## config.mk

```make
export PLATFORM = ihp-sg13g2
export DESIGN_NAME = img_stream_tx_flat
export DESIGN_NICKNAME = d
export VERILOG_FILES = /design/src/rtl/img_stream_tx_if.sv /design/src/rtl/img_stream_tx.sv /design/src/flat_wrapper.sv
export SDC_FILE = /design/constraint.sdc
export NUM_CORES = 1
export LEC_CHECK = 0
export ABC_AREA = 1
export BUFFER_PORTS_ARGS = -buffer_cell sg13g2_buf_2
export CORE_MARGIN = 20
export CORE_UTILIZATION = 30
export DETAILED_ROUTE_END_ITERATION = 10
export PLACE_DENSITY_LB_ADDON = 0.2
export RECOVER_POWER = 100
export SLEW_MARGIN = 20
export SYNTH_ARGS = -nofsm -noshare
export SYNTH_HDL_FRONTEND = slang
export SYNTH_SLANG_ARGS = --single-unit
```

## constraint.sdc

```tcl
create_clock -name clk -period 1.7 [get_ports clk]
set_clock_uncertainty 0.05 [all_clocks]
set_input_delay 0.34 -clock clk [delete_from_list [all_inputs] [get_ports clk]]
set_output_delay 0.34 -clock clk [all_outputs]
set_load 0.005 [all_outputs]
```

## src/rtl/img_stream_tx_if.sv

```systemverilog
// AXI-Stream channel carrying booleanized image beats from img_stream_tx to its consumer.
interface img_stream_tx_if;
  localparam int unsigned DATA_W = 128;
  localparam int unsigned KEEP_W = DATA_W / 8;

  logic [DATA_W-1:0] m_tdata;
  logic              m_tvalid;
  logic              m_tready;
  logic [KEEP_W-1:0] m_tkeep;
  logic              m_tlast;

  modport master (output m_tdata, m_tvalid, m_tkeep, m_tlast, input m_tready);
  modport slave  (input m_tdata, m_tvalid, m_tkeep, m_tlast, output m_tready);
endinterface

```

## src/rtl/img_stream_tx.sv

```systemverilog
// Frame-buffered image transmitter: holds one booleanized HEIGHT x WIDTH frame
// and streams it as 128-bit AXI-Stream beats on request.
module img_stream_tx #(
  parameter  int unsigned HEIGHT = 28,
  parameter  int unsigned WIDTH  = 28,
  parameter  int unsigned DATA_W = 128,
  localparam int unsigned NPIX   = HEIGHT * WIDTH,
  localparam int unsigned NBEATS = (NPIX + DATA_W - 1) / DATA_W,
  localparam int unsigned AW     = (NBEATS > 1) ? $clog2(NBEATS) : 1
) (
  input  logic              clk,
  input  logic              rst,
  input  logic              wr_en_i,
  input  logic [AW-1:0]     wr_addr_i,
  input  logic [DATA_W-1:0] wr_data_i,
  input  logic              start_i,
  input  logic              abort_i,
  img_stream_tx_if.master   m_axis,
  output logic              busy_o,
  output logic              done_o,
  output logic              wr_err_o,
  output logic [15:0]       frame_count_o
);

  localparam int unsigned KEEP_W    = DATA_W / 8;
  localparam int unsigned REM       = NPIX - (NBEATS - 1) * DATA_W;
  localparam int unsigned REM_BYTES = (REM + 7) / 8;

  localparam logic [1:0] ST_IDLE = 2'd0;
  localparam logic [1:0] ST_SEND = 2'd1;
  localparam logic [1:0] ST_FIN  = 2'd2;

  function automatic logic [DATA_W-1:0] low_ones_data(input int unsigned n);
    logic [DATA_W-1:0] m;
    m = '0;
    for (int unsigned i = 0; i < DATA_W; i++) if (i < n) m[i] = 1'b1;
    return m;
  endfunction

  function automatic logic [KEEP_W-1:0] low_ones_keep(input int unsigned n);
    logic [KEEP_W-1:0] m;
    m = '0;
    for (int unsigned i = 0; i < KEEP_W; i++) if (i < n) m[i] = 1'b1;
    return m;
  endfunction

  // Padding pixels past the end of the image are forced to 0 on the final beat.
  localparam logic [DATA_W-1:0] LAST_MASK = low_ones_data(REM);
  localparam logic [KEEP_W-1:0] LAST_KEEP = low_ones_keep(REM_BYTES);

  logic [DATA_W-1:0] mem_q [NBEATS];

  logic [1:0]        state_q, state_d;
  logic [AW-1:0]     beat_q, beat_d;
  logic [DATA_W-1:0] tdata_q, tdata_d;
  logic [KEEP_W-1:0] tkeep_q, tkeep_d;
  logic              tvalid_q, tvalid_d;
  logic              tlast_q, tlast_d;
  logic              busy_q, busy_d;
  logic              done_q, done_d;
  logic              wr_err_q, wr_err_d;
  logic [15:0]       fcount_q, fcount_d;

  logic              wr_ok_c;
  logic [AW-1:0]     beat_nxt;
  logic              nxt_last;
  logic [DATA_W-1:0] word0;

  assign wr_ok_c = wr_en_i && (state_q == ST_IDLE) && (32'(wr_addr_i) < NBEATS);

  // Buffer is deliberately not reset so a frame survives rst.
  always_ff @(posedge clk) begin
    if (!rst && wr_ok_c) mem_q[wr_addr_i] <= wr_data_i;
  end

  always_ff @(posedge clk) begin
    if (rst) begin
      state_q  <= ST_IDLE;
      beat_q   <= '0;
      tdata_q  <= '0;
      tkeep_q  <= '0;
      tvalid_q <= 1'b0;
      tlast_q  <= 1'b0;
      busy_q   <= 1'b0;
      done_q   <= 1'b0;
      wr_err_q <= 1'b0;
      fcount_q <= '0;
    end else begin
      state_q  <= state_d;
      beat_q   <= beat_d;
      tdata_q  <= tdata_d;
      tkeep_q  <= tkeep_d;
      tvalid_q <= tvalid_d;
      tlast_q  <= tlast_d;
      busy_q   <= busy_d;
      done_q   <= done_d;
      wr_err_q <= wr_err_d;
      fcount_q <= fcount_d;
    end
  end

  always_comb begin
    state_d  = state_q;
    beat_d   = beat_q;
    tdata_d  = tdata_q;
    tkeep_d  = tkeep_q;
    tvalid_d = tvalid_q;
    tlast_d  = tlast_q;
    busy_d   = busy_q;
    done_d   = 1'b0;
    wr_err_d = wr_err_q;
    fcount_d = fcount_q;
    beat_nxt = AW'(beat_q + 1'b1);
    nxt_last = (32'(beat_nxt) == NBEATS - 1);
    // A same-cycle write to word 0 must appear in the first beat.
    word0    = (wr_ok_c && (wr_addr_i == '0)) ? wr_data_i : mem_q[0];

    case (state_q)
      ST_IDLE: begin
        if (start_i) begin
          state_d  = ST_SEND;
          beat_d   = '0;
          tvalid_d = 1'b1;
          busy_d   = 1'b1;
          wr_err_d = 1'b0;
          tlast_d  = (NBEATS == 1);
          tdata_d  = word0 & ((NBEATS == 1) ? LAST_MASK : {DATA_W{1'b1}});
          tkeep_d  = (NBEATS == 1) ? LAST_KEEP : {KEEP_W{1'b1}};
        end
      end
      ST_SEND: begin
        if (abort_i) begin
          state_d  = ST_IDLE;
          tvalid_d = 1'b0;
          tlast_d  = 1'b0;
          busy_d   = 1'b0;
        end else if (tvalid_q && m_axis.m_tready) begin
          if (tlast_q) begin
            state_d  = ST_FIN;
            tvalid_d = 1'b0;
            tlast_d  = 1'b0;
            busy_d   = 1'b0;
            done_d   = 1'b1;
            fcount_d = fcount_q + 16'd1;
          end else begin
            beat_d  = beat_nxt;
            tlast_d = nxt_last;
            tdata_d = mem_q[beat_nxt] & (nxt_last ? LAST_MASK : {DATA_W{1'b1}});
            tkeep_d = nxt_last ? LAST_KEEP : {KEEP_W{1'b1}};
          end
        end
      end
      ST_FIN:  state_d = ST_IDLE;
      default: state_d = ST_IDLE;
    endcase

    // Dropped writes win over the clear from an accepted start.
    if (wr_en_i && !wr_ok_c) wr_err_d = 1'b1;
  end

  assign m_axis.m_tdata  = tdata_q;
  assign m_axis.m_tkeep  = tkeep_q;
  assign m_axis.m_tvalid = tvalid_q;
  assign m_axis.m_tlast  = tlast_q;
  assign busy_o          = busy_q;
  assign done_o          = done_q;
  assign wr_err_o        = wr_err_q;
  assign frame_count_o   = fcount_q;

endmodule

```

## src/flat_wrapper.sv

```systemverilog
// flat-port wrapper written by rule: the top's interface ports become plain ports
module img_stream_tx_flat 
#(
  parameter  int unsigned HEIGHT = 28,
  parameter  int unsigned WIDTH  = 28,
  parameter  int unsigned DATA_W = 128,
  localparam int unsigned NPIX   = HEIGHT * WIDTH,
  localparam int unsigned NBEATS = (NPIX + DATA_W - 1) / DATA_W,
  localparam int unsigned AW     = (NBEATS > 1) ? $clog2(NBEATS) : 1
)
  (clk, rst, wr_en_i, wr_addr_i, wr_data_i, start_i, abort_i, busy_o, done_o, wr_err_o, frame_count_o, m_axis_m_tdata, m_axis_m_tvalid, m_axis_m_tkeep, m_axis_m_tlast, m_axis_m_tready);
  img_stream_tx_if m_axis_i ();
  input  logic clk;
  input  logic rst;
  input  logic wr_en_i;
  input  logic [AW-1:0] wr_addr_i;
  input  logic [DATA_W-1:0] wr_data_i;
  input  logic start_i;
  input  logic abort_i;
  output logic busy_o;
  output logic done_o;
  output logic wr_err_o;
  output logic [15:0] frame_count_o;
  output wire logic [$bits(m_axis_i.m_tdata)-1:0] m_axis_m_tdata;
  output wire logic [$bits(m_axis_i.m_tvalid)-1:0] m_axis_m_tvalid;
  output wire logic [$bits(m_axis_i.m_tkeep)-1:0] m_axis_m_tkeep;
  output wire logic [$bits(m_axis_i.m_tlast)-1:0] m_axis_m_tlast;
  input wire logic [$bits(m_axis_i.m_tready)-1:0] m_axis_m_tready;
  assign m_axis_m_tdata = m_axis_i.m_tdata;
  assign m_axis_m_tvalid = m_axis_i.m_tvalid;
  assign m_axis_m_tkeep = m_axis_i.m_tkeep;
  assign m_axis_m_tlast = m_axis_i.m_tlast;
  assign m_axis_i.m_tready = m_axis_m_tready;
  img_stream_tx #(.HEIGHT(HEIGHT), .WIDTH(WIDTH), .DATA_W(DATA_W)) u_core (.clk(clk), .rst(rst), .wr_en_i(wr_en_i), .wr_addr_i(wr_addr_i), .wr_data_i(wr_data_i), .start_i(start_i), .abort_i(abort_i), .m_axis(m_axis_i), .busy_o(busy_o), .done_o(done_o), .wr_err_o(wr_err_o), .frame_count_o(frame_count_o));
endmodule
```

==> run metrics, run 1 <==
Synth area leaders=dfrbpq_1 60%, o21ai_1 10%, nand2_1 8.9%, a22oi_1 5.1%, a21oi_1 3.8%; Slew Viols, Final=0; drt first pass iters=5; list of most frequent post-synthesis cells=1051 x dfrbpq_1, 1048 x nand2_1, 979 x o21ai_1; vias in the first global route=43100; Worst-path clk slew=0.03 ns; RSZ-0062 raised after global routing=yes; violated checks=fanout limit; buffers added on ports=301; Starting Density=0.304; Buf+Inv Stages, Crit Path=5; Syn Inst Count=5113; chip height=575 um; CTS buffer count=181; Final ANT Viol Nets=0; wirelength, routed=220 mm; CTS tree=built; post-DR vias/cell=between 5 and 6; clk sink count=1051; crit path cell chain=buf_2 -> inv_4 -> nand2_2 -> nor3_2 -> nand3_1 -> buf_4 -> nor3_2 -> nand4_1 -> buf_4 -> nor3_2 -> nand3_1 -> buf_1 -> nor2b_1; die area=331000 um^2; switching share of power=0.194; crit-path max FO=4; Placer Congestion=0.478; Final Hold Viols=0; # H-tree levels=5; antenna violations before repair=0; Yosys reg bits=1051; Max Freq=622 MHz; HP Class=input port to flop; LEAKAGE=11200 nW; Switch Pwr=14.2 mW; count of cell types in the netlist=26; # setup viols final=0; Worst-Margin Slew=0.459 ns; crit-path leading delay family=simple AND/OR/NAND/NOR gates; setup ws final=approximately 0.092 ns; crit start category=flop; period utilisation layout=0.946; row cnt=140; cell mode on critical path=nor3_2; Rel. slew slack=0.817; Critical Path RT=1.96 ns; Syn Area/Cell=approximately 17 um^2; Peak VDD IR=41.5 mV; DP HPWL=172 mm; share of cells above drive strength 1=0.140; Seq/Total Area, Yosys=0.599; clock latency on the worst-skew pair=approximately 0.43 ns; Arr. time, crit path=1.87 ns; grt ovf=0; Clock Power Share=0.326; DR DRC count=0; Horiz. Die Dim=approximately 580 um; Fillers=between 15000 and 20000; GRT Util Overall=0.0839; ant diodes=0; dpl ws=-0.314 ns; min Tclk post-route=1.61 ns; global-route wire length before repair=322 mm; Syn Std Cell Area=85900 um^2; CP max stage delay=0.18 ns; Worst path slowest cell=dfrbpq_1; drt first-iter violations=1797; max-fanout violation count=1; Crit. End Element=flop; Max Cap Viol=0; Comb pwr share=0.105; WHS=0.137 ns; Int Pwr=59.3 mW; n_taps=0; pwr dens=between 600 and 700 nW/um^2; cell taking the most area after synthesis=dfrbpq_1; routed len/inst=30.3 um; Yosys top cell area share=0.599; sequential power share=0.569; ys flop type=dfrbpq_1; root buffer selected by CTS=buf_16; synth warn=1; top-count cell post-synth=dfrbpq_1; outcome=finished with violations; Vias=41100; clk buf depth=4; Area Overhead vs Synth=33.7%; I/O Pins=302; worst setup path class=flop to flop; largest net degree at the start of global routing=17; core area=283000 um^2; Nets=~7400
## metal layers
metal	track usage	wire [um]
Metal5	0	0
Metal2	0.194	114000
Metal3	0.145	102000
Metal4	0.00105	3890
## placed cells by master (no fill, tap or decap), types with 121 or more instances in the layout
master / synthesis / routed
buf_8: 1 / 178
a22oi_1: 400 / 400
tiehi: 1 / 1051
nor2_1: 134 / 121
nand2_1: 1048 / 1042
o21ai_1: 979 / 979
a21oi_1: 356 / 350
buf_2: 29 / 412
inv_1: 274 / 267
buf_16: 0 / 206
nand3_1: 137 / 137
a221oi_1: 126 / 126
buf_4: 1 / 166
dfrbpq_1: 1051 / 1047
buf_1: 420 / 519
## through the flow
stage	cell area (um^2)	utilization	std cells	power, mW	TNS (ns)
after floorplan	93600	-	6163	46.1	0
after global placement	105000	0.371	6990	49.5	-54.70
after detailed placement	105000	0.371	6997	49.7	-54.74
after CTS	115000	0.405	7252	73.8	0
after global routing	115000	0.406	7259	76.2	-0.231
final	115000	0.406	7259	73.5	0
## logic make-up after synthesis
| group | Yosys count | synth area share |
|---|---|---|
| AO/OA/AOI/OAI | 1862 | 0.213 |
| AND/OR/NAND/NOR | 1472 | 0.131 |
| flip-flops | 1051 | 0.599 |
| buffers and inverters | 726 | 0.0565 |
| XOR/XNOR | 1 | 0.000169 |
| other | 1 | 0.0000845 |
## sequential cells by signal, summed over array words and instances (netlist names)
register / cells
u_core.m_axis.m_tkeep: 2
u_core.busy_o: 1
u_core.state_q: 2
u_core.frame_count_o: 16
u_core.done_o: 1
u_core.wr_err_o: 1
u_core.m_axis.m_tlast: 1
u_core.mem_q: 896
u_core.m_axis.m_tdata: 128
u_core.beat_q: 3
## power by group through the flow
stage	clock, mW	sequential, mW	combinational [mW]
global route	25.2	42.2	8.83
global placement	0	42.0	7.48
floorplan	0	41.4	4.74
CTS	24.2	41.8	7.77
detailed placement	0	42.1	7.61
finish	23.9	41.8	7.75
## repair_timing
item,4_1_cts,5_1_grt
gates resized for setup,18,95
endpoints found under the hold margin,64,0
hold buffers,64,0
endpoints found under the setup margin,270,279
setup buffers,4,8
pin swaps,6,25
## area by class of cell
type                       count  area [um^2]  share of cell area
clock buffer                 185         8390              0.0730
clock inverter                 2         16.3            0.000142
inverter                     275         1520              0.0132
multi-input combinational   3335        29700               0.259
sequential                  1051        51500               0.448
tie                         1051         7630              0.0664
timing repair buffer        1360        16100               0.140
## final timing paths
kind                            depth (start not counted)                 from  slack [ns]                       end
worst min register to register                          2  u_core.mem_q[6][37]        0.24       u_core.mem_q[6][37]
worst min-delay path                                    3       wr_data_i[120]        0.14      u_core.mem_q[0][120]
worst max-delay path                                   13    u_core.state_q[1]        0.09  u_core.frame_count_o[14]
worst max register to register                         13    u_core.state_q[1]        0.09  u_core.frame_count_o[14]
## worst min-delay path: stages
cell and delay (ns):
buf_2 0.08, nor2_1 0.06, a22oi_1 0.07
Note: power is estimated with default switching activity, not from simulation.
==> run 2, diff against run 1 <==
--- a/config.mk
+++ b/config.mk
@@ -7,6 +7,8 @@
 export LEC_CHECK = 0
 export ABC_AREA = 1
 export BUFFER_PORTS_ARGS = -buffer_cell sg13g2_buf_2
+export CELL_PAD_IN_SITES_DETAIL_PLACEMENT = 1
+export CELL_PAD_IN_SITES_GLOBAL_PLACEMENT = 1
 export CORE_MARGIN = 20
 export CORE_UTILIZATION = 30
 export DETAILED_ROUTE_END_ITERATION = 10
==> run 2 against run 1 <==
The run still ends with fanout limit unresolved. Fmax fell by 2.3%. Combinational power rose by 2%. Via count is 0.71% higher. Count of clock-buffer cells in the layout grew 1. Wire length grew 5.1%. Sequential cell count did not move. Register-to-register slack about the same. Global-route usage rose by 0.44 points. Worst hold slack better by 0.015 ns.
==> run metrics, run 2 (synthesized netlist as in run 1, its figures left out) <==
chip height=575 um (unchanged); Horiz. Die Dim=575 um (unchanged); Biggest register=u_core.mem_q (unchanged); sequential power share=0.567 (was 0.569); switching share of power=0.196 (was 0.194); Rel. slew slack=0.857 (was 0.817); die area=331000 um^2 (unchanged); Max Freq=607 MHz (was 622 MHz); violated checks=fanout limit (unchanged); slack of the worst reg-to-reg path=0.10 ns (was 0.09 ns); antenna violations before repair=1 (was 0); drt first-iter violations=1660 (was 1797); DR DRC count=0 (unchanged); # setup viols final=0 (unchanged); core area=283000 um^2 (unchanged); drt first pass iters=4 (was 5); Area Overhead vs Synth=32.8% (was 33.7%); period utilisation layout=0.969 (was 0.946); Worst-Margin Slew=0.359 ns (was 0.459 ns); Placer Congestion=0.483 (was 0.478); global-route wire length before repair=340 mm (was 322 mm); cell depth of the worst hold path=4 (was 3); Worst R2R Start=u_core.state_q[0] (was u_core.state_q[1]); clk buf depth=4 (unchanged); Critical Path RT=1.95 ns (was 1.96 ns); I/O Pins=302 (unchanged); Worst Setup SP=wr_en_i (was u_core.state_q[1]); buffers added on ports=301 (unchanged); Nets=7403 (was 7392); pwr dens=647 nW/um^2 (was 640 nW/um^2); Final ANT Viol Nets=0 (unchanged); most common cell after layout, fill and taps aside=tiehi (unchanged); Max Cap Viol=0 (unchanged); Peak VDD IR=38.0 mV (was 41.5 mV); r2r endpoint=u_core.mem_q[1][24] (was u_core.frame_count_o[14]); Vias=41400 (was 41100); post-DR vias/cell=5.70 (was 5.67); routed len/inst=31.7 um (was 30.3 um); RSZ-0062 raised after global routing=yes (unchanged); crit-path max FO=8 (was 4); clock latency on the worst-skew pair=0.44 ns (was 0.43 ns); min Tclk post-route=1.65 ns (was 1.61 ns); grt ovf=0 (unchanged); crit start category=input port (was flop); worst setup path class=input port to flop (was flop to flop); Int Pwr=59.4 mW (was 59.3 mW); clk sink count=1051 (unchanged); Slew Viols, Final=0 (unchanged); Final Hold Viols=0 (unchanged); cells on worst reg2reg path=10 (was 13); # H-tree levels=5 (unchanged); Clock Power Share=0.326 (about the same); max FFs per register=896 (unchanged); root buffer selected by CTS=buf_16 (unchanged); DP HPWL=180 mm (was 172 mm); CTS tree=built (unchanged); HP Class=input port to flop (unchanged); Worst-path clk slew=0.03 ns (about the same); largest net degree at the start of global routing=17 (unchanged); row cnt=140 (unchanged); Switch Pwr=14.4 mW (was 14.2 mW); outcome=finished with violations (unchanged); vias in the first global route=44600 (was 43100); Comb pwr share=0.107 (was 0.105); most frequent cells in the layout=1051 x tiehi, 1046 x dfrbpq_1, 1043 x nand2_1, 979 x o21ai_1, 517 x buf_2 (was 1051 x tiehi, 1047 x dfrbpq_1, 1042 x nand2_1, 979 x o21ai_1, 519 x buf_1); CTS buffer count=181 (unchanged); share of cells above drive strength 1=0.142 (was 0.140); CP endpoint=u_core.mem_q[1][24] (was u_core.frame_count_o[14]); WHS=0.152 ns (was 0.137 ns); Crit. End Element=flop (unchanged); Starting Density=0.304 (unchanged); n_taps=0 (unchanged); max-fanout violation count=2 (was 1); GRT Util Overall=0.0883 (was 0.0839); Finished Core Util=0.403 (was 0.406); wirelength, routed=231 mm (was 220 mm); LEAKAGE=10700 nW (was 11200 nW); Fillers=19500 (was 17500); Arr. time, crit path=1.90 ns (was 1.87 ns)
-- run 2: changes by cell type in the layout (fill, tap and decap cells not counted), sizes merged --
cell,previous run,this run
antennanp,0,1
inv,277,275
dlygate4sd3,64,92
buf,1481,1465
-- run 2: power by group through the flow --
stage / Sequential, mW / Clock, mW / Combinational (mW)
floorplan: 41.4 / 0 / 4.74
global placement: 42.0 / 0 / 7.54
finish: 41.8 / 24.1 / 7.92
global route: 42.2 / 25.3 / 9.03
CTS: 41.9 / 24.4 / 7.92
detailed placement: 42.1 / 0 / 7.76
-- run 2: timing repair --
action,CTS,global route
resized for setup,17,40
setup buffers,1,6
pin swaps,4,10
hold buffers,65,27
hold endpoints to repair,65,92
endpoints found under the setup margin,163,424
-- run 2: worst max-delay path: stages --
cell and delay, ns:
dlygate4sd3_1 0.38, buf_2 0.09, and2_1 0.11, buf_1 0.09, nand2_1 0.07, nor3_2 0.13
nand2_1 0.15, buf_4 0.17, buf_4 0.13, buf_1 0.12, o21ai_1 0.11
-- run 2: worst min path at each step --
stage / slack, ns / endpoint / startpoint
after floorplan: 0.22 / u_core.mem_q[3][1] / u_core.mem_q[3][1]
after global placement: 0.23 / u_core.mem_q[2][125] / u_core.mem_q[2][125]
after detailed placement: 0.23 / u_core.mem_q[2][11] / u_core.mem_q[2][11]
after CTS: 0.0004 / u_core.mem_q[0][125] / wr_data_i[125]
after global routing: 0.002 / u_core.mem_q[0][41] / wr_data_i[41]
final: 0.15 / u_core.mem_q[0][37] / wr_data_i[37]
-- run 2: final cells by class --
cell class              instances  area (um^2)  area share
flip-flops and latches       1051        51500       0.451
tie cells                    1051         7630      0.0668
clock buffers                 186         8440      0.0739
multi-input cells            3335        29700       0.260
repair buffers               1371        15400       0.135
diodes                          1         5.44   0.0000477
inverters                     275         1520      0.0133
-- run 2: layer usage --
| metal | vias up | routed length (um) | track usage |
|---|---|---|---|
| Metal1 | 21900 | - | - |
| Metal2 | 19200 | 123000 | 0.209 |
| Metal3 | 344 | 105000 | 0.149 |
| Metal4 | 2 | 2230 | 0.0000372 |
| Metal5 | - | 33 | 0 |
-- run 2: metrics by stage --
| stage | setup slack, ns | total power, mW | instances | area, um^2 | TNS, ns |
|---|---|---|---|---|---|
| 3_5_place_dp | -0.288 | 49.9 | 6985 | 104000 | -55.40 |
| 4_1_cts | 0.00304 | 74.2 | 7237 | 113000 | 0 |
| 5_1_grt | -0.0778 | 76.6 | 7270 | 114000 | -2.07 |
| 3_3_place_gp | -0.253 | 49.5 | 6983 | 104000 | -48.22 |
| 2_1_floorplan | 0.152 | 46.1 | 6163 | 93600 | 0 |
| 6_report | 0.0531 | 73.8 | 7270 | 114000 | 0 |
